The PDK used here is ASAP7 with modified .lib files: the timing, capacitance and power values were changed, while the .lef, .gds and wire RC files are unchanged. All results below are for the modified .lib, and differ from what the original PDK gives.

### config.mk
export PLATFORM = asap7
export DESIGN_NAME = control_sequencer
export DESIGN_NICKNAME = d
export VERILOG_FILES = /design/src/rtl/control_sequencer.sv
export SDC_FILE = /design/constraint.sdc
export NUM_CORES = 1
export LEC_CHECK = 0
export BC_NLDM_LIB_FILES = /design/modified/asap7sc7p5t_AO_RVT_FF_nldm_211120.lib /design/modified/asap7sc7p5t_INVBUF_RVT_FF_nldm_220122.lib /design/modified/asap7sc7p5t_OA_RVT_FF_nldm_211120.lib /design/modified/asap7sc7p5t_SIMPLE_RVT_FF_nldm_211120.lib /design/modified/asap7sc7p5t_SEQ_RVT_FF_nldm_220123.lib
export BUFFER_PORTS_ARGS = -buffer_cell BUFx2_ASAP7_75t_R
export CAP_MARGIN = 5
export CORE_MARGIN = 1
export CORE_UTILIZATION = 48
export CORNER = BC
export CTS_CLUSTER_SIZE = 25
export DETAILED_ROUTE_END_ITERATION = 10
export PLACE_DENSITY = 0.95
export RECOVER_POWER = 50
export SYNTH_ARGS = -nofsm -noshare
export SYNTH_HDL_FRONTEND = slang
export SYNTH_SLANG_ARGS = --single-unit
export TNS_END_PERCENT = 30
### constraint.sdc
# times in ps, capacitances in fF
create_clock -name clock -period 1061 [get_ports clock]
set_input_delay 265.25 -clock clock [delete_from_list [all_inputs] [get_ports clock]]
set_output_delay 265.25 -clock clock [all_outputs]
set_load 0.5 [all_outputs]
### src/rtl/control_sequencer.sv
// rtl/control_sequencer.sv - hardwired Moore control unit for the 32-bit single-bus datapath
module control_sequencer #(
    parameter int             OPW     = 5,
    parameter logic [OPW-1:0] ALU_ADD = 5'b00011
) (
    input  logic           clock,
    input  logic           clear,
    input  logic [31:0]    ir,
    input  logic           con_ff_bit,
    output logic           IRin,
    output logic           PCin,
    output logic           RYin,
    output logic           RZin,
    output logic           MARin,
    output logic           MDRin,
    output logic           HIin,
    output logic           LOin,
    output logic           Outport_in,
    output logic           HIout,
    output logic           LOout,
    output logic           Zhi_out,
    output logic           Zlo_out,
    output logic           PCout,
    output logic           MDRout,
    output logic           Inport_out,
    output logic           Cout,
    output logic           Gra,
    output logic           Grb,
    output logic           Grc,
    output logic           Rin,
    output logic           Rout,
    output logic           BAout,
    output logic           CONin,
    output logic           Mem_read,
    output logic           Mem_write,
    output logic           IncPC,
    output logic [OPW-1:0] opcode,
    output logic           run
);

    typedef enum logic [3:0] {
        S_RST, S_T0, S_T1, S_T2, S_T3, S_T4, S_T5, S_T6, S_T7, S_HALT
    } state_t;

    localparam logic [OPW-1:0] OP_LD   = OPW'('h00);
    localparam logic [OPW-1:0] OP_LDI  = OPW'('h01);
    localparam logic [OPW-1:0] OP_ST   = OPW'('h02);
    localparam logic [OPW-1:0] OP_ADD  = OPW'('h03);
    localparam logic [OPW-1:0] OP_ROL  = OPW'('h0B);
    localparam logic [OPW-1:0] OP_ADDI = OPW'('h0C);
    localparam logic [OPW-1:0] OP_ORI  = OPW'('h0E);
    localparam logic [OPW-1:0] OP_MUL  = OPW'('h0F);
    localparam logic [OPW-1:0] OP_DIV  = OPW'('h10);
    localparam logic [OPW-1:0] OP_NEG  = OPW'('h11);
    localparam logic [OPW-1:0] OP_NOT  = OPW'('h12);
    localparam logic [OPW-1:0] OP_BR   = OPW'('h13);
    localparam logic [OPW-1:0] OP_JR   = OPW'('h14);
    localparam logic [OPW-1:0] OP_IN   = OPW'('h16);
    localparam logic [OPW-1:0] OP_OUT  = OPW'('h17);
    localparam logic [OPW-1:0] OP_MFHI = OPW'('h18);
    localparam logic [OPW-1:0] OP_MFLO = OPW'('h19);
    localparam logic [OPW-1:0] OP_HALT = OPW'('h1B);

    state_t         r_state;
    state_t         w_next_state;
    logic [OPW-1:0] w_op;
    logic           w_is_ld, w_is_ldi, w_is_st, w_is_mem;
    logic           w_is_rtype, w_is_imm, w_is_muldiv, w_is_negnot, w_is_br, w_is_halt;
    logic           w_addr_step;
    logic [2:0]     w_last_step;
    logic           w_unused_ir;

    assign w_op        = ir[31:32-OPW];
    assign w_unused_ir = ^ir[31-OPW:0];

    assign w_is_ld     = (w_op == OP_LD);
    assign w_is_ldi    = (w_op == OP_LDI);
    assign w_is_st     = (w_op == OP_ST);
    assign w_is_mem    = w_is_ld | w_is_ldi | w_is_st;
    assign w_is_rtype  = (w_op >= OP_ADD) && (w_op <= OP_ROL);
    assign w_is_imm    = (w_op >= OP_ADDI) && (w_op <= OP_ORI);
    assign w_is_muldiv = (w_op == OP_MUL) || (w_op == OP_DIV);
    assign w_is_negnot = (w_op == OP_NEG) || (w_op == OP_NOT);
    assign w_is_br     = (w_op == OP_BR);
    assign w_is_halt   = (w_op == OP_HALT);

    // Steps where the ALU must add regardless of the instruction's own opcode
    assign w_addr_step = (w_is_mem && (r_state == S_T3 || r_state == S_T4)) ||
                         (w_is_br  && (r_state == S_T4 || r_state == S_T5));

    always_comb begin
        w_last_step = 3'd3;
        if (w_is_ld || w_is_st)                      w_last_step = 3'd7;
        else if (w_is_ldi || w_is_rtype || w_is_imm) w_last_step = 3'd5;
        else if (w_is_muldiv || w_is_br)             w_last_step = 3'd6;
        else if (w_is_negnot)                        w_last_step = 3'd4;
    end

    always_ff @(posedge clock or negedge clear) begin
        if (!clear) r_state <= S_RST;
        else        r_state <= w_next_state;
    end

    always_comb begin
        w_next_state = r_state;
        case (r_state)
            S_RST:  w_next_state = S_T0;
            S_T0:   w_next_state = S_T1;
            S_T1:   w_next_state = S_T2;
            S_T2:   w_next_state = S_T3;
            S_T3:   w_next_state = w_is_halt ? S_HALT : ((w_last_step == 3'd3) ? S_T0 : S_T4);
            S_T4:   w_next_state = (w_last_step == 3'd4) ? S_T0 : S_T5;
            S_T5:   w_next_state = (w_last_step == 3'd5) ? S_T0 : S_T6;
            S_T6:   w_next_state = (w_last_step == 3'd6) ? S_T0 : S_T7;
            S_T7:   w_next_state = S_T0;
            S_HALT: w_next_state = S_HALT;
            default: w_next_state = S_RST;
        endcase
    end

    always_comb begin
        IRin = 1'b0; PCin = 1'b0; RYin = 1'b0; RZin = 1'b0; MARin = 1'b0;
        MDRin = 1'b0; HIin = 1'b0; LOin = 1'b0; Outport_in = 1'b0;
        HIout = 1'b0; LOout = 1'b0; Zhi_out = 1'b0; Zlo_out = 1'b0; PCout = 1'b0;
        MDRout = 1'b0; Inport_out = 1'b0; Cout = 1'b0;
        Gra = 1'b0; Grb = 1'b0; Grc = 1'b0; Rin = 1'b0; Rout = 1'b0;
        BAout = 1'b0; CONin = 1'b0;
        Mem_read = 1'b0; Mem_write = 1'b0; IncPC = 1'b0;
        opcode = '0;
        run = 1'b0;
        case (r_state)
            S_T0: begin
                PCout = 1'b1; MARin = 1'b1; IncPC = 1'b1; RZin = 1'b1;
            end
            S_T1: begin
                Zlo_out = 1'b1; PCin = 1'b1; Mem_read = 1'b1; MDRin = 1'b1;
            end
            S_T2: begin
                MDRout = 1'b1; IRin = 1'b1;
            end
            S_T3: begin
                if (w_is_mem) begin
                    Grb = 1'b1; Rout = 1'b1; BAout = 1'b1; RYin = 1'b1;
                end else if (w_is_rtype || w_is_imm) begin
                    Grb = 1'b1; Rout = 1'b1; RYin = 1'b1;
                end else if (w_is_muldiv) begin
                    Gra = 1'b1; Rout = 1'b1; RYin = 1'b1;
                end else if (w_is_negnot) begin
                    Grb = 1'b1; Rout = 1'b1; RZin = 1'b1;
                end else if (w_is_br) begin
                    Gra = 1'b1; Rout = 1'b1; CONin = 1'b1;
                end else begin
                    case (w_op)
                        OP_JR:   begin Gra = 1'b1; Rout = 1'b1; PCin = 1'b1; end
                        OP_IN:   begin Inport_out = 1'b1; Gra = 1'b1; Rin = 1'b1; end
                        OP_OUT:  begin Gra = 1'b1; Rout = 1'b1; Outport_in = 1'b1; end
                        OP_MFHI: begin HIout = 1'b1; Gra = 1'b1; Rin = 1'b1; end
                        OP_MFLO: begin LOout = 1'b1; Gra = 1'b1; Rin = 1'b1; end
                        default: ;
                    endcase
                end
            end
            S_T4: begin
                if (w_is_mem || w_is_imm) begin
                    Cout = 1'b1; RZin = 1'b1;
                end else if (w_is_rtype) begin
                    Grc = 1'b1; Rout = 1'b1; RZin = 1'b1;
                end else if (w_is_muldiv) begin
                    Grb = 1'b1; Rout = 1'b1; RZin = 1'b1;
                end else if (w_is_negnot) begin
                    Zlo_out = 1'b1; Gra = 1'b1; Rin = 1'b1;
                end else if (w_is_br) begin
                    PCout = 1'b1; RYin = 1'b1;
                end
            end
            S_T5: begin
                if (w_is_ldi || w_is_rtype || w_is_imm) begin
                    Zlo_out = 1'b1; Gra = 1'b1; Rin = 1'b1;
                end else if (w_is_ld || w_is_st) begin
                    Zlo_out = 1'b1; MARin = 1'b1;
                end else if (w_is_muldiv) begin
                    Zlo_out = 1'b1; LOin = 1'b1;
                end else if (w_is_br) begin
                    Cout = 1'b1; RZin = 1'b1;
                end
            end
            S_T6: begin
                if (w_is_ld) begin
                    Mem_read = 1'b1; MDRin = 1'b1;
                end else if (w_is_st) begin
                    Gra = 1'b1; Rout = 1'b1; MDRin = 1'b1;
                end else if (w_is_muldiv) begin
                    Zhi_out = 1'b1; HIin = 1'b1;
                end else if (w_is_br && con_ff_bit) begin
                    Zlo_out = 1'b1; PCin = 1'b1;
                end
            end
            S_T7: begin
                if (w_is_ld) begin
                    MDRout = 1'b1; Gra = 1'b1; Rin = 1'b1;
                end else if (w_is_st) begin
                    Mem_write = 1'b1;
                end
            end
            default: ;
        endcase
        if (r_state != S_RST && r_state != S_HALT) run = 1'b1;
        if (r_state == S_T0 || w_addr_step)
            opcode = ALU_ADD;
        else if (r_state == S_T3 || r_state == S_T4 || r_state == S_T5 ||
                 r_state == S_T6 || r_state == S_T7)
            opcode = w_op;
    end

endmodule

### asap7_excerpts/config.mk
# Excerpt of asap7/config.mk
# The design's config.mk overrides what is set with ?=.
export DONT_USE_CELLS          = *x1p*_ASAP7* *xp*_ASAP7*
export DONT_USE_CELLS          += SDF* ICG*
export IO_PLACER_H             ?= M4
export IO_PLACER_V             ?= M5
export PLACE_DENSITY ?= 0.60
export MIN_ROUTING_LAYER       ?= M2
export MIN_CLK_ROUTING_LAYER   ?= M4
export MAX_ROUTING_LAYER       ?= M7
### asap7_excerpts/tech.lef
# Excerpt of asap7/lef/asap7_tech_1x_201209.lef
LAYER M2
  TYPE ROUTING ;
  DIRECTION HORIZONTAL ;
  WIDTH 0.018 ;
  PITCH 0.045 0.036 ;
END M2
LAYER M3
  TYPE ROUTING ;
  DIRECTION VERTICAL ;
  PITCH 0.036 ;
  WIDTH 0.018 ;
END M3
LAYER M4
  TYPE ROUTING ;
  DIRECTION HORIZONTAL ;
  PITCH 0.048 ;
  WIDTH 0.024 ;
END M4
LAYER M5
  TYPE ROUTING ;
  DIRECTION VERTICAL ;
  PITCH 0.048 ;
  WIDTH 0.024 ;
END M5
LAYER M6
  TYPE ROUTING ;
  DIRECTION HORIZONTAL ;
  PITCH 0.064 ;
  WIDTH 0.032 ;
END M6
LAYER M7
  TYPE ROUTING ;
  DIRECTION VERTICAL ;
  PITCH 0.064 ;
  WIDTH 0.032 ;
  TYPE ROUTING ;
  DIRECTION VERTICAL ;
END M7
# Excerpt of asap7/lef/asap7sc7p5t_28_R_1x_220121a.lef
SITE asap7sc7p5t
  CLASS CORE ;
  SIZE 0.054 BY 0.270 ;
END asap7sc7p5t
### asap7_excerpts/setRC.tcl
# Excerpt of asap7/setRC.tcl
# Resistance in kohm and capacitance in fF, per um of wire. Final timing uses extracted values instead.
set_layer_rc -layer M2 -resistance 4.62311E-02 -capacitance 1.84542E-01
set_layer_rc -layer M3 -resistance 3.63251E-02 -capacitance 1.53955E-01
set_layer_rc -layer M4 -resistance 2.03083E-02 -capacitance 1.89434E-01
set_layer_rc -layer M5 -resistance 1.93005E-02 -capacitance 1.71593E-01
set_layer_rc -layer M6 -resistance 1.18619E-02 -capacitance 1.76146E-01
set_layer_rc -layer M7 -resistance 1.25311E-02 -capacitance 1.47030E-01
set_wire_rc -signal -resistance 3.23151E-02 -capacitance 1.73323E-01
set_wire_rc -clock -resistance 5.13971E-02 -capacitance 1.44549E-01
### asap7_excerpts/modified/cells.lib
/* modified .lib: these are not the original PDK's values */
/* An excerpt, not the whole library; the values are the modified ones that the flow read. It holds,
   for a selection of cell families, the type with the most instances after synthesis of the first
   run. Some cells of the worst setup path after synthesis of the first run are included. Delay
   tables are given for some arcs of that path, cut to the rows and columns near its slews and
   loads. Of an arc's conditions, only those that set its delay on the path are kept. Further tables
   are examples, with their first few index points only. All files have the units and conditions of
   the first. Other cells, attributes and tables are omitted. */
/* /design/modified/asap7sc7p5t_AO_RVT_FF_nldm_211120.lib (modified) */
library (asap7sc7p5t_AO_RVT_FF_nldm_211120) {
  delay_model : table_lookup;
  capacitive_load_unit (1,ff);
  leakage_power_unit : "1pW";
  time_unit : "1ps";
  voltage_unit : "1V";
  nom_voltage : 0.77;
  lu_table_template (delay_template_7x7_x1) {
    variable_1 : input_net_transition;
    variable_2 : total_output_net_capacitance;
  }
  power_lut_template (power_template_7x7_x1) {
    variable_1 : input_transition_time;
    variable_2 : total_output_net_capacitance;
  }
  cell (AO211x2_ASAP7_75t_R) {
    area : 0.23328;
    pin (Y) {
      direction : output;
      function : "(A1 * A2) + (B) + (C)";
      timing () {
        related_pin : "B";
        timing_sense : positive_unate;
        timing_type : combinational;
        when : "(A1 * !A2 * !C)";
        cell_fall (delay_template_7x7_x1) {
          index_1 ("20, 40");
          index_2 ("1.44, 2.88, 5.76");
          values ( \
            "28.5745, 32.0774, 37.8984", \
            "33.1131, 36.7559, 42.7374" \
          );
        }
      }
    }
    pin (A1) {
      direction : input;
      capacitance : 0.959078;
    }
    pin (A2) {
      direction : input;
      capacitance : 0.908817;
    }
    pin (B) {
      direction : input;
      capacitance : 0.867633;
    }
    pin (C) {
      direction : input;
      capacitance : 0.906302;
    }
  }
  cell (AO21x1_ASAP7_75t_R) {
    area : 0.08748;
    leakage_power () {
      value : 127.944;
    }
    pin (Y) {
      direction : output;
      function : "(A1 * A2) + (B)";
      internal_power () {
        related_pin : "B";
        when : "(!A1 * !A2)";
        rise_power (power_template_7x7_x1) {
          index_1 ("5, 10, 20");
          index_2 ("0.72, 1.44");
          values ( \
            "0.125809, 0.131727", \
            "0.119768, 0.124638", \
            "0.116231, 0.120646" \
          );
        }
      }
    }
    pin (A1) {
      direction : input;
      capacitance : 0.595208;
    }
    pin (A2) {
      direction : input;
      capacitance : 0.608806;
    }
    pin (B) {
      direction : input;
      capacitance : 0.609084;
    }
  }
}
/* /design/modified/asap7sc7p5t_INVBUF_RVT_FF_nldm_220122.lib (modified) */
library (asap7sc7p5t_INVBUF_RVT_FF_nldm_211120) {
  lu_table_template (delay_template_7x7_x1) {
    variable_1 : input_net_transition;
    variable_2 : total_output_net_capacitance;
  }
  cell (BUFx3_ASAP7_75t_R) {
    area : 0.08748;
    leakage_power () {
      value : 138.293;
    }
    pin (Y) {
      direction : output;
      function : "A";
    }
    pin (A) {
      direction : input;
      capacitance : 0.721254;
    }
  }
  cell (BUFx6f_ASAP7_75t_R) {
    area : 0.1458;
    pin (Y) {
      direction : output;
      function : "A";
      timing () {
        related_pin : "A";
        timing_sense : positive_unate;
        timing_type : combinational;
        cell_fall (delay_template_7x7_x1) {
          index_1 ("5, 10");
          index_2 ("5.76, 11.52, 23.04");
          values ( \
            "24.3262, 29.3417, 38.2389", \
            "27.4209, 32.4734, 41.3527" \
          );
        }
      }
    }
    pin (A) {
      direction : input;
      capacitance : 1.38649;
    }
  }
  cell (INVx1_ASAP7_75t_R) {
    area : 0.04374;
    leakage_power () {
      value : 54.7952;
    }
    pin (Y) {
      direction : output;
      function : "!A";
      timing () {
        related_pin : "A";
        timing_sense : negative_unate;
        timing_type : combinational;
        cell_rise (delay_template_7x7_x1) {
          index_1 ("5, 10, 20");
          index_2 ("0.72, 1.44");
          values ( \
            "7.1558, 9.8767", \
            "9.19217, 12.1936", \
            "12.074, 16.0609" \
          );
        }
      }
    }
    pin (A) {
      direction : input;
      capacitance : 0.977714;
    }
  }
}
/* /design/modified/asap7sc7p5t_OA_RVT_FF_nldm_211120.lib (modified) */
library (asap7sc7p5t_OA_RVT_FF_nldm_211120) {
  lu_table_template (delay_template_7x7_x1) {
    variable_1 : input_net_transition;
    variable_2 : total_output_net_capacitance;
  }
  cell (OA21x2_ASAP7_75t_R) {
    area : 0.10206;
    leakage_power () {
      value : 151.543;
    }
    pin (Y) {
      direction : output;
      function : "(A1 * B) + (A2 * B)";
      timing () {
        related_pin : "A1";
        timing_sense : positive_unate;
        timing_type : combinational;
        cell_rise (delay_template_7x7_x1) {
          index_1 ("5, 10");
          index_2 ("1.44, 2.88, 5.76");
          values ( \
            "18.1471, 21.0833, 26.1127", \
            "19.8428, 22.7797, 27.8052" \
          );
        }
      }
    }
    pin (A1) {
      direction : input;
      capacitance : 0.729661;
    }
    pin (A2) {
      direction : input;
      capacitance : 0.765218;
    }
    pin (B) {
      direction : input;
      capacitance : 0.750859;
    }
  }
}
/* /design/modified/asap7sc7p5t_SIMPLE_RVT_FF_nldm_211120.lib (modified) */
library (asap7sc7p5t_SIMPLE_RVT_FF_nldm_250407) {
  lu_table_template (delay_template_7x7) {
    variable_1 : input_net_transition;
    variable_2 : total_output_net_capacitance;
  }
  power_lut_template (power_template_7x7) {
    variable_1 : input_transition_time;
    variable_2 : total_output_net_capacitance;
  }
  cell (AND3x1_ASAP7_75t_R) {
    area : 0.08748;
    cell_leakage_power : 98.6579;
    leakage_power () {
      value : 98.6579;
    }
    pin (Y) {
      direction : output;
      function : "(A * B * C)";
      internal_power () {
        related_pin : "C";
        rise_power (power_template_7x7) {
          index_1 ("5, 10");
          index_2 ("0.72, 1.44");
          values ( \
            "0.427307, 0.438912", \
            "0.414707, 0.426187" \
          );
        }
      }
    }
    pin (A) {
      direction : input;
      capacitance : 0.93425;
    }
    pin (B) {
      direction : input;
      capacitance : 0.875799;
    }
    pin (C) {
      direction : input;
      capacitance : 0.922946;
    }
  }
  cell (AND4x1_ASAP7_75t_R) {
    area : 0.10206;
    pin (Y) {
      direction : output;
      function : "(A * B * C * D)";
      timing () {
        related_pin : "B";
        timing_sense : positive_unate;
        timing_type : combinational;
        cell_fall (delay_template_7x7) {
          index_1 ("10, 20, 40, 80");
          index_2 ("2.88, 5.76");
          values ( \
            "29.8747, 41.0037", \
            "34.5102, 45.6638", \
            "40.7994, 52.0651", \
            "49.248, 60.5322" \
          );
        }
      }
    }
    pin (A) {
      direction : input;
      capacitance : 0.940354;
    }
    pin (B) {
      direction : input;
      capacitance : 0.877818;
    }
    pin (C) {
      direction : input;
      capacitance : 0.875319;
    }
    pin (D) {
      direction : input;
      capacitance : 0.90098;
    }
  }
  cell (NAND2x1_ASAP7_75t_R) {
    area : 0.08748;
    cell_leakage_power : 142.394;
    leakage_power () {
      value : 142.394;
    }
    pin (Y) {
      direction : output;
      function : "(!A) + (!B)";
    }
    pin (A) {
      direction : input;
      capacitance : 1.57531;
    }
    pin (B) {
      direction : input;
      capacitance : 1.5776;
    }
  }
  cell (NAND3x1_ASAP7_75t_R) {
    area : 0.16038;
    pin (Y) {
      direction : output;
      function : "(!A) + (!B) + (!C)";
      timing () {
        related_pin : "C";
        timing_sense : negative_unate;
        timing_type : combinational;
        cell_rise (delay_template_7x7) {
          index_1 ("10, 20, 40");
          index_2 ("0.72, 1.44");
          values ( \
            "22.5038, 26.2053", \
            "28.5883, 32.3681", \
            "38.3663, 43.1658" \
          );
        }
      }
    }
    pin (A) {
      direction : input;
      capacitance : 2.07419;
    }
    pin (B) {
      direction : input;
      capacitance : 2.01766;
    }
    pin (C) {
      direction : input;
      capacitance : 1.94678;
    }
  }
  cell (NOR2x1_ASAP7_75t_R) {
    area : 0.08748;
    cell_leakage_power : 71.103;
    leakage_power () {
      value : 71.103;
    }
    pin (Y) {
      direction : output;
      function : "(!A * !B)";
      timing () {
        related_pin : "A";
        timing_sense : negative_unate;
        timing_type : combinational;
        cell_rise (delay_template_7x7) {
          index_1 ("5, 10, 20");
          index_2 ("0.72, 1.44, 2.88");
          values ( \
            "10.5026, 13.4267, 19.1458", \
            "12.3891, 15.4065, 21.1542", \
            "14.8195, 18.4171, 24.8037" \
          );
        }
      }
    }
    pin (A) {
      direction : input;
      capacitance : 1.38359;
    }
    pin (B) {
      direction : input;
      capacitance : 1.40232;
    }
  }
  cell (OR4x1_ASAP7_75t_R) {
    area : 0.10206;
    cell_leakage_power : 81.2652;
    leakage_power () {
      value : 81.2652;
    }
    pin (Y) {
      direction : output;
      function : "(A) + (B) + (C) + (D)";
    }
    pin (A) {
      direction : input;
      capacitance : 0.854009;
    }
    pin (B) {
      direction : input;
      capacitance : 0.797739;
    }
    pin (C) {
      direction : input;
      capacitance : 0.796034;
    }
    pin (D) {
      direction : input;
      capacitance : 0.819576;
    }
  }
  cell (OR5x1_ASAP7_75t_R) {
    area : 0.11664;
    pin (Y) {
      direction : output;
      function : "(A) + (B) + (C) + (D) + (E)";
      timing () {
        related_pin : "E";
        timing_sense : positive_unate;
        timing_type : combinational;
        cell_fall (delay_template_7x7) {
          index_1 ("10, 20");
          index_2 ("0.72, 1.44");
          values ( \
            "63.0706, 69.2466", \
            "65.9067, 72.0876" \
          );
        }
      }
    }
    pin (A) {
      direction : input;
      capacitance : 0.737542;
    }
    pin (B) {
      direction : input;
      capacitance : 0.679221;
    }
    pin (C) {
      direction : input;
      capacitance : 0.676616;
    }
    pin (D) {
      direction : input;
      capacitance : 0.677144;
    }
    pin (E) {
      direction : input;
      capacitance : 0.730144;
    }
  }
  cell (TIEHIx1_ASAP7_75t_R) {
    area : 0.04374;
    cell_leakage_power : 1.02917;
    leakage_power () {
      value : 1.02917;
    }
    pin (H) {
      direction : output;
      function : "1";
    }
  }
  cell (XOR2x2_ASAP7_75t_R) {
    area : 0.16038;
    cell_leakage_power : 247.62;
    leakage_power () {
      value : 247.62;
    }
    pin (Y) {
      direction : output;
      function : "(A * !B) + (!A * B)";
      timing () {
        related_pin : "A";
        timing_sense : non_unate;
        timing_type : combinational;
        cell_rise (delay_template_7x7) {
          index_1 ("5, 10");
          index_2 ("1.44, 2.88, 5.76");
          values ( \
            "28.6345, 31.8392, 37.2945", \
            "30.4534, 33.6632, 39.1175" \
          );
        }
      }
    }
    pin (A) {
      direction : input;
      capacitance : 0.946035;
    }
    pin (B) {
      direction : input;
      capacitance : 1.02765;
    }
  }
}
/* /design/modified/asap7sc7p5t_SEQ_RVT_FF_nldm_220123.lib (modified) */
library (asap7sc7p5t_SEQ_RVT_FF_nldm_220123) {
  lu_table_template (delay_template_7x7) {
    variable_1 : input_net_transition;
    variable_2 : total_output_net_capacitance;
  }
  power_lut_template (passive_power_template_7x1) {
    variable_1 : input_transition_time;
  }
  cell (DFFASRHQNx1_ASAP7_75t_R) {
    area : 0.37908;
    leakage_power () {
      value : 278.38;
    }
    pin (QN) {
      direction : output;
      function : "IQN";
      timing () {
        related_pin : "CLK";
        timing_sense : non_unate;
        timing_type : rising_edge;
        cell_rise (delay_template_7x7) {
          index_1 ("5, 10");
          index_2 ("0.72, 1.44, 2.88");
          values ( \
            "51.7215, 56.6661, 64.8276", \
            "53.8426, 58.8014, 66.9668" \
          );
        }
      }
    }
    pin (CLK) {
      direction : input;
      capacitance : 0.704413;
      internal_power () {
        when : "(!D * !RESETN * !SETN * !QN)";
        rise_power (passive_power_template_7x1) {
          index_1 ("5, 10, 20");
          values ( \
            "0.538545, 0.530753, 0.523205" \
          );
        }
      }
    }
    pin (D) {
      direction : input;
      capacitance : 0.872801;
    }
    pin (RESETN) {
      direction : input;
      capacitance : 1.12407;
    }
    pin (SETN) {
      direction : input;
      capacitance : 1.63024;
    }
    ff (IQN,IQNN) {
      clear : "!SETN";
      clocked_on : "CLK";
      next_state : "!D";
      preset : "!RESETN";
    }
  }
}
Results with the modified .lib:
* Use of the excerpt's cells after synthesis of the first run *
cells by type
  cell type                      number  area (µm²)
  AND3x1                         14      1.225
  AO21x1                         14      1.225
  INVx1                          13      0.569
  NAND2x1                        11      0.962
  AND4x1                         8       0.816
  NOR2x1                         7       0.612
  BUFx3                          6       0.525
  DFFASRHQNx1                    4       1.516
  OA21x2                         4       0.408
  BUFx6f                         3       0.437
  OR4x1                          3       0.306
  NAND3x1                        2       0.321
  OR5x1                          2       0.233
  AO211x2                        1       0.233
  XOR2x2                         1       0.160
  TIEHIx1                        1       0.044
  types not in the excerpt (12)  36      3.791
  total                          130     13.384

* Worst setup path after synthesis of the first run, arc by arc *
No wires, ideal clock.

launch
  path type = input to output
  input arrival = 265.2 ps

arc by arc
  cell type  timing arc  edges       slew at the input (ps)  fanout  load capacitance (fF)  cell delay (ps)  output arrival (ps)
  BUFx6f     A->Y        fall->fall  0.0                     10      11.29                  26.0             291.3
  AND4x1     B->Y        fall->fall  23.7                    4       4.31                   41.2             332.5
  AO211x2    B->Y        fall->fall  38.4                    2       1.15                   32.0             364.5
  OR5x1      E->Y        fall->fall  10.9                    1       0.86                   64.5             429.0
  AND4x1     C->Y        fall->fall  24.8                    2       2.85                   37.3             466.3
  NAND3x1    C->Y        fall->rise  27.6                    1       0.50                   31.0             497.4

at the end point
  data arrival time = 497.4 ps
  required time = 795.7 ps
  setup slack = 298.4 ps

Results with the modified .lib:
==> flow_summary.json, run 1 <==
{
  "die_area_sq_um": 53.0,
  "ys_ff_latch": 4,
  "fillers": 174,
  "layout_common_cells": "BUFx2, AND3x1, AO21x1",
  "syn_area_per_cell_sq_um": 0.103,
  "relSlewSlack": 0.616,
  "core-area_sq_um": 26.9,
  "synth_fa_ha_area_frac": 0,
  "hpwl_um": 291,
  "hold_violations": 0,
  "rsz0062_at_grt": "no",
  "grt_pass1_wl_um": 581,
  "ys_seq_area_frac": 0.113,
  "clkLatencyLatePin_ps": 51,
  "die_w_um": 7.28,
  "routed-wl-m4_um": 52,
  "wl_per_cell_um": 1.75,
  "clk_path_buf_depth": 2,
  "cap_violations": 0,
  "ant_nets": 0,
  "grt_usage": 0.0833,
  "die_h_um": 7.28,
  "crit_path_start": "ir[30]",
  "overflow": 0,
  "wl_m3_um": 171,
  "finalWirelength_um": 357,
  "rows": 19,
  "cts_made_buffers": 3,
  "pwr_density_cell_nw_per_um2": 6310,
  "cp_cell_sequence": "BUFx2 > NOR2x1 > AND2x2 > AO32x1 > AO21x2 > OR5x1 > BUFx2",
  "grt_pass1_vias": 1357,
  "worst_r2r_endpoint": "r_state[1]$_DFF_PN0_",
  "cp_slowest_cell": "NOR2x1",
  "synth-xor-area-share": 0.0120,
  "gp_congestion": 0.536,
  "synth_compound_area_frac": 0.269,
  "io_buffers": 40,
  "netlist_area_sq_um": 13.4,
  "synth_top_area_cell": "DFFASRHQNx1",
  "worst_clock_skew_ps": 1.86,
  "fin_crit_ps": 867,
  "synth_comb_area_leader": "simple AND/OR/NAND/NOR gates",
  "reg_top3": "r_state: 4 flops",
  "reg2reg_depth": 4,
  "hold_path.class": "reg -> reg",
  "io_pins": 68,
  "grt_max_degree": 13,
  "cts-root-buf": "BUFx2",
  "min_period_over_period": 0.818,
  "crit_path_frequent_cell": "BUFx2",
  "r2r_slack_ps": 746,
  "tritoncts": "built",
  "drv_slew": 0,
  "path_clk_slew_ps": 15,
  "cts.sinks": 4,
  "wl_m2_um": 113,
  "worstSetupEndpointType": "primary output",
  "crit_required_ps": 796,
  "holdBufCountCts": 0,
  "drt-initial-drc-count": 94,
  "syn_inst": 130,
  "layout_commonest_cell": "BUFx2",
  "rr_startpoint": "r_state[1]$_DFF_PN0_",
  "vias_per_cell": 7.14,
  "area_growth_pct": 24.4,
  "diodes": 0,
  "cp_data_arrival_time_ps": 602,
  "drt_first_pass_iters": 3,
  "setup-tns-final_ps": 0,
  "ys_warn_count": 1,
  "ctsHtreeMaxLevel": 1,
  "drive_above_1_share": 0.398,
  "cts_resized": 0,
  "top_register": "r_state",
  "synth_top_area_frac": 0.113,
  "fmax_mhz": 1150,
  "synth.area.top_cells": "DFFASRHQNx1, AND3x1, AO21x1",
  "post-route-drc-count": 0,
  "num_vias": 1456,
  "cts_setup_buffers": 0,
  "endpoint": "Rout",
  "finalNetCount": 203,
  "yosys.area_share.simple": 0.478,
  "worstMarginPinSlew_ps": 123,
  "p_total_w": 0.000105,
  "crit_type": "in -> out",
  "outcome": "complete, no violations",
  "largest_register_ffs": 4,
  "ys_types": 28,
  "start_kind": "input port",
  "max_stage_delay_ps": 71,
  "setup_violations": 0,
  "start_util": 0.498,
  "ir_drop_v": 0.00239,
  "leakagePower_nw": 15.2,
  "worstPathMaxFanout": 10
}
cells in the mapped netlist:
| library cell | number |
|---|---|
| AND2x2 | 13 |
| AND2x4 | 1 |
| AND3x1 | 14 |
| AND4x1 | 8 |
| AND4x2 | 2 |
| AO211x2 | 1 |
| AO21x1 | 14 |
| AO21x2 | 1 |
| AO221x1 | 3 |
| AO32x1 | 7 |
| AOI22x1 | 1 |
| BUFx2 | 1 |
| BUFx3 | 6 |
| BUFx6f | 3 |
| DFFASRHQNx1 | 4 |
| INVx1 | 13 |
| INVx2 | 1 |
| NAND2x1 | 11 |
| NAND3x1 | 2 |
| NOR2x1 | 7 |
| NOR2x2 | 1 |
| OA21x2 | 4 |
| OAI21x1 | 2 |
| OR3x1 | 3 |
| OR4x1 | 3 |
| OR5x1 | 2 |
| TIEHIx1 | 1 |
| XOR2x2 | 1 |
critical path: cells and delay by family:
family | cells | cell delay (ps)
AND/OR/NAND/NOR | 3 | 181
buffers and inverters | 2 | 78
AO/OA/AOI/OAI | 2 | 75
cell families after synthesis:
family | count (synthesis)
other | 1
flip-flops | 4
AO/OA/AOI/OAI | 33
XOR/XNOR | 1
buffers and inverters | 24
AND/OR/NAND/NOR | 67
metrics by stage:
stage / hold WS (ps) / instances / setup slack [ps] / cell area (sq um) / utilization
final: 112 / 204 / 194 / 16.7 / 0.620
after floorplan: 113 / 133 / 298 / 13.5 / -
after detailed placement: 110 / 201 / 216 / 16.5 / 0.614
after global placement: 109 / 201 / 215 / 16.5 / 0.614
after CTS: 111 / 204 / 215 / 16.7 / 0.622
after global routing: 116 / 204 / 187 / 16.7 / 0.620
layer usage:
layer,part of all wire,vias up,track usage
M3,0.48,142,0.171
M7,0,-,0
M5,0.053,0,0.0257
M6,0,0,0
M4,0.15,24,0.0284
M1,-,539,-
M2,0.32,751,0.180
layout make-up:
class / count / area, sq um / area share
tap: 38 / 1.11 / 0.0665
sequential: 4 / 1.52 / 0.0911
clock buffer: 3 / 0.219 / 0.0131
timing repair buffer: 40 / 2.92 / 0.175
inverter: 14 / 0.627 / 0.0377
multi-input combinational: 101 / 10.1 / 0.606
tie: 4 / 0.175 / 0.0105
where the power goes:
group | total [W] | switching, W | internal, W
clock | 0.00000686 | 0.00000276 | 0.00000410
combinational | 0.0000750 | 0.0000340 | 0.0000409
sequential | 0.0000233 | 0.00000875 | 0.0000145
total | 0.000105 | 0.0000455 | 0.0000595
worst min-delay path by stage:
stage	endpoint	from	cells after the start
3_5_place_dp	r_state[0]$_DFF_PN0_	r_state[3]$_DFF_PN0_	1
2_1_floorplan	r_state[0]$_DFF_PN0_	r_state[3]$_DFF_PN0_	2
3_3_place_gp	r_state[0]$_DFF_PN0_	r_state[3]$_DFF_PN0_	1
4_1_cts	r_state[0]$_DFF_PN0_	r_state[3]$_DFF_PN0_	1
5_1_grt	r_state[0]$_DFF_PN0_	r_state[3]$_DFF_PN0_	1
6_report	r_state[0]$_DFF_PN0_	r_state[3]$_DFF_PN0_	1
Note: power is estimated with default switching activity, not from simulation.
==> inputs of run 2 (changes only) <==
CORE_UTILIZATION = 40   (was 48)
PLACE_DENSITY = 0.88   (was 0.95)
clock period = 780 ps   (was 1061 ps; I/O delays follow)
Results with the modified .lib:
==> run 2 against run 1 <==
Net effect: combinational power rose by 36%; count of clock-buffer cells in the layout did not move; worst hold slack got worse by 1.9 ps.
==> flow_summary.json, run 2 (synthesis gave the netlist of run 1 again) <==
{
  "outcome": "complete, no violations",
  "fmax_mhz": 1370,
  "cap_violations": 0,
  "grt_max_degree": 13,
  "layout_common_cells": "BUFx2, AND3x1, AO21x1",
  "cts_resized": 0,
  "holdBufCountCts": 0,
  "r2r_slack_ps": 464,
  "post-route-drc-count": 0,
  "grt_pass1_wl_um": 575,
  "leakagePower_nw": 15.2,
  "drt_first_pass_iters": 4,
  "hpwl_um": 280,
  "start_kind": "input port",
  "ant_nets": 0,
  "cts_setup_buffers": 0,
  "area_growth_pct": 25.3,
  "layout_commonest_cell": "BUFx2",
  "p_total_w": 0.000142,
  "pwr_density_cell_nw_per_um2": 8490,
  "critPathTopFamily": "simple AND/OR/NAND/NOR gates",
  "hold_path.class": "reg -> reg",
  "worst_r2r_endpoint": "r_state[2]$_DFF_PN0_",
  "relSlewSlack": 0.620,
  "setup-tns-final_ps": 0,
  "worstSetupEndpointType": "primary output",
  "clk_path_buf_depth": 2,
  "path_clk_slew_ps": 15,
  "top_register": "r_state",
  "crit_type": "in -> out",
  "io_buffers": 40,
  "fin_util": 0.517,
  "vias_per_cell": 6.88,
  "cp_data_arrival_time_ps": 536,
  "min_to": "r_state[0]$_DFF_PN0_",
  "rr_startpoint": "r_state[1]$_DFF_PN0_",
  "start_util": 0.412,
  "fin_crit_ps": 731,
  "rows": 21,
  "largest_register_ffs": 4,
  "min_period_over_period": 0.937,
  "die_h_um": 7.78,
  "crit_buf_inv": 2,
  "tritoncts": "built",
  "cp_cell_sequence": "BUFx2 > NOR2x1 > AND2x2 > AO32x1 > AO21x2 > OR5x1 > BUFx2",
  "finalNetCount": 203,
  "cts.sinks": 4,
  "fillers": 198,
  "worstPathMaxFanout": 10,
  "die_area_sq_um": 60.6,
  "gp_congestion": 0.528,
  "cts_made_buffers": 3,
  "cts-root-buf": "BUFx2",
  "reg_top3": "r_state: 4 flops",
  "ir_drop_v": 0.00459,
  "reg2reg_depth": 4,
  "max_stage_delay_ps": 72,
  "num_vias": 1431,
  "rsz0062_at_grt": "no",
  "overflow": 0,
  "cp_slowest_cell": "NOR2x1",
  "wl_per_cell_um": 1.75,
  "diodes": 0,
  "grt_pass1_vias": 1292,
  "min_from": "r_state[3]$_DFF_PN0_",
  "io_pins": 68,
  "core-area_sq_um": 32.5,
  "hold_violations": 0,
  "finalWirelength_um": 363,
  "drt-initial-drc-count": 32,
  "clkLatencyLatePin_ps": 51,
  "crit_required_ps": 585,
  "worstMarginPinSlew_ps": 122,
  "min_path_cells": 1,
  "hold_slack_ps": 110,
  "crit_path_frequent_cell": "BUFx2",
  "die_w_um": 7.78,
  "drv_slew": 0,
  "drive_above_1_share": 0.398,
  "worst_clock_skew_ps": 2.09,
  "grt_usage": 0.0732,
  "setup_violations": 0,
  "ctsHtreeMaxLevel": 1
}
==> run 2: per-layer routing <==
metal | up-vias | global-route usage | wire [um]
M7 | - | 0 | 0
M6 | 0 | 0 | 0
M5 | 0 | 0.0196 | 12
M4 | 21 | 0.0350 | 51
M3 | 133 | 0.143 | 170
M2 | 738 | 0.161 | 129
M1 | 539 | - | -
==> run 2: area by class of cell <==
type	instances	area, sq um	area share
clock buffer	3	0.219	0.0130
inverter	14	0.627	0.0374
multi-input combinational	101	10.1	0.602
sequential	4	1.52	0.0904
tap	42	1.22	0.0730
tie	4	0.175	0.0104
timing repair buffer	40	2.92	0.174
==> run 2: per-stage QoR <==
stage	cell area, sq um	worst slack (ps)	std cells
after CTS	16.8	71.7	208
after global routing	16.8	44.4	208
final	16.8	49.0	208
after floorplan	13.5	158	133
after global placement	16.6	73.0	205
after detailed placement	16.6	72.7	205
==> run 2: worst max path at each step <==
stage | endpoint | slack (ps) | cells after the start | start
after floorplan | Gra | 158 | 6 | ir[29]
after global placement | Gra | 73 | 7 | ir[27]
after detailed placement | Gra | 73 | 7 | ir[27]
after CTS | Gra | 72 | 7 | ir[28]
after global routing | Rout | 44 | 7 | ir[30]
final | Rout | 49 | 7 | ir[30]
==> run 2: report_power, final <==
group	internal [W]	total, W	switching [W]
clock network	0.00000557	0.00000924	0.00000366
registers	0.0000197	0.0000313	0.0000116
logic	0.0000556	0.000102	0.0000462
==> inputs of run 3 (changes only) <==
clock period = 608 ps   (was 780 ps; I/O delays follow)
Results with the modified .lib:
==> run 3 against run 2 <==
Net effect: worst hold slack got worse by 12 ps; largest cell class unchanged; combinational power increased by 29%; via count increased by 3.1%; non-clock buffer count increased by 8; highest routed layer unchanged; die area unchanged; utilization increased by 2.4 points.
==> flow_summary.json, run 3 (synthesis gave the netlist of run 1 again) <==
{
  "outcome": "complete, no violations",
  "io_buffers": 40,
  "start_util": 0.412,
  "rr_startpoint": "r_state[1]$_DFF_PN0_",
  "grt_max_degree": 13,
  "crit_type": "in -> out",
  "clkLatencyLatePin_ps": 50,
  "swShare": 0.429,
  "area_growth_pct": 31.0,
  "post-route-drc-count": 0,
  "setup-tns-final_ps": 0,
  "seq_area_sq_um": 1.52,
  "ant_nets": 0,
  "clk_path_buf_depth": 2,
  "crit_required_ps": 456,
  "r2r_slack_ps": 292,
  "fmax_mhz": 1670,
  "cts_made_buffers": 3,
  "finalNetCount": 211,
  "drt_first_pass_iters": 3,
  "cts-root-buf": "BUFx2",
  "crit_buf_inv": 4,
  "intPower_w": 0.000105,
  "pwr_density_cell_nw_per_um2": 10500,
  "diodes": 0,
  "power.switching_w": 0.0000790,
  "worstSetupEndpointType": "primary output",
  "cts.sinks": 4,
  "setup_violations": 0,
  "hold_path.class": "in -> async",
  "finalWirelength_um": 372,
  "worst_r2r_endpoint": "r_state[2]$_DFF_PN0_",
  "critPathTopFamily": "buffers and inverters",
  "top_register": "r_state",
  "drive_above_1_share": 0.443,
  "die_w_um": 7.78,
  "overflow": 0,
  "cap_violations": 0,
  "fin_crit_ps": 599,
  "cp_data_arrival_time_ps": 447,
  "path_clk_slew_ps": 15,
  "fin_ws_ps": 9.30,
  "io_pins": 68,
  "relSlewSlack": 0.606,
  "gp_congestion": 0.518,
  "cp_cell_sequence": "BUFx2 > BUFx3 > INVx1 > OR4x1 > AO21x1 > AND4x1 > NAND3x1 > BUFx2",
  "worstMarginPinSlew_ps": 126,
  "start_kind": "input port",
  "drv_slew": 0,
  "hold_violations": 0,
  "core-area_sq_um": 32.5,
  "power_frac_comb": 0.717,
  "hpwl_um": 302,
  "grt_usage": 0.0761,
  "ctsHtreeMaxLevel": 1,
  "leakagePower_nw": 15.8,
  "num_vias": 1475,
  "pwr-share-clk": 0.064,
  "wl_per_cell_um": 1.72,
  "min_period_over_period": 0.985,
  "grt_pass1_wl_um": 600,
  "max_stage_delay_ps": 57,
  "worst_clock_skew_ps": 2.12,
  "rsz0062_at_grt": "no",
  "cp_slowest_cell": "OR4x1",
  "seq_power_share": 0.219,
  "vias_per_cell": 6.83,
  "crit_path_frequent_cell": "BUFx2",
  "post-place-ws_ps": 8.50,
  "worstPathMaxFanout": 6,
  "rows": 21,
  "reg2reg_depth": 4,
  "largest_register_ffs": 4,
  "fillers": 194,
  "tritoncts": "built",
  "grt_pass1_vias": 1395,
  "die_area_sq_um": 60.6,
  "die_h_um": 7.78,
  "reg_top3": "r_state: 4 flops",
  "ir_drop_v": 0.00484,
  "multiInputGateArea_sq_um": 10.2,
  "drt-initial-drc-count": 42,
  "layout_commonest_cell": "BUFx2",
  "layout_common_cells": "BUFx2, AND3x1, AO21x1"
}
[run 3: cell count changes in the layout (fill, tap and decap cells not counted)]
cell,before,now
BUFx3,0,7
AND4x1,9,7
AND4x2,1,3
BUFx2,43,44
NOR2x1,8,7
NOR2x2,0,1
[run 3: power groups by stage]
stage	Combinational, W	Clock (W)	Sequential [W]
after floorplan	0.000113	0	0.0000275
after global placement	0.000132	0	0.0000403
after detailed placement	0.000132	0	0.0000405
after CTS	0.000133	0.0000119	0.0000402
after global routing	0.000138	0.0000124	0.0000409
final	0.000132	0.0000117	0.0000404
[run 3: worst max path at each step]
stage                start   to  slack (ps)  cells after the start
floorplan           ir[29]  Gra          72                      6
global placement    ir[29]  Gra          10                      7
detailed placement  ir[29]  Gra           9                      7
CTS                 ir[29]  Gra           7                      7
global route        ir[29]  Gra           1                      8
finish              ir[29]  Gra           9                      8
[run 3: layout make-up]
| class | instances | share of cell area |
|---|---|---|
| Tie cell | 4 | 0.00998 |
| Tap cell | 42 | 0.0698 |
| Sequential cell | 4 | 0.0865 |
| Clock buffer | 3 | 0.0125 |
| Inverter | 14 | 0.0357 |
| Timing Repair Buffer | 48 | 0.205 |
| Multi-Input combinational cell | 101 | 0.580 |
[run 3: routing by layer]
layer  up-vias  share of wire  global-route usage  wire length [um]
M5           0          0.038              0.0160                14
M3         138           0.48               0.159               180
M6           0              0                   0                 0
M1         555              -                   -                 -
M7           -              0                   0                 0
M2         759           0.31               0.159               117
M4          23           0.16              0.0357                60
[run 3: worst register-to-register path: cells and delay by family, from the launching register on]
family                 cells  stage delay, ps
AO/OA/AOI/OAI              1              48
buffers and inverters      1              49
AND/OR/NAND/NOR            2             105
flip-flops                 1              95
[run 3: what timing repair did]
item                                    4_1_cts  5_1_grt
endpoints found under the setup margin        0        1
setup buffers                                 0        0
gates resized for setup                       0        1
hold buffers                                  0        0
[run 3: through the flow]
| stage | util | std cells | total power [W] | area [sq um] | hold WS, ps |
|---|---|---|---|---|---|
| 2_1_floorplan | - | 133 | 0.000140 | 13.5 | 113 |
| 3_3_place_gp | 0.534 | 213 | 0.000172 | 17.3 | 110 |
| 3_5_place_dp | 0.534 | 213 | 0.000173 | 17.3 | 111 |
| 4_1_cts | 0.540 | 216 | 0.000185 | 17.5 | 97.6 |
| 5_1_grt | 0.540 | 216 | 0.000191 | 17.5 | 95.8 |
| 6_report | 0.540 | 216 | 0.000184 | 17.5 | 97.6 |
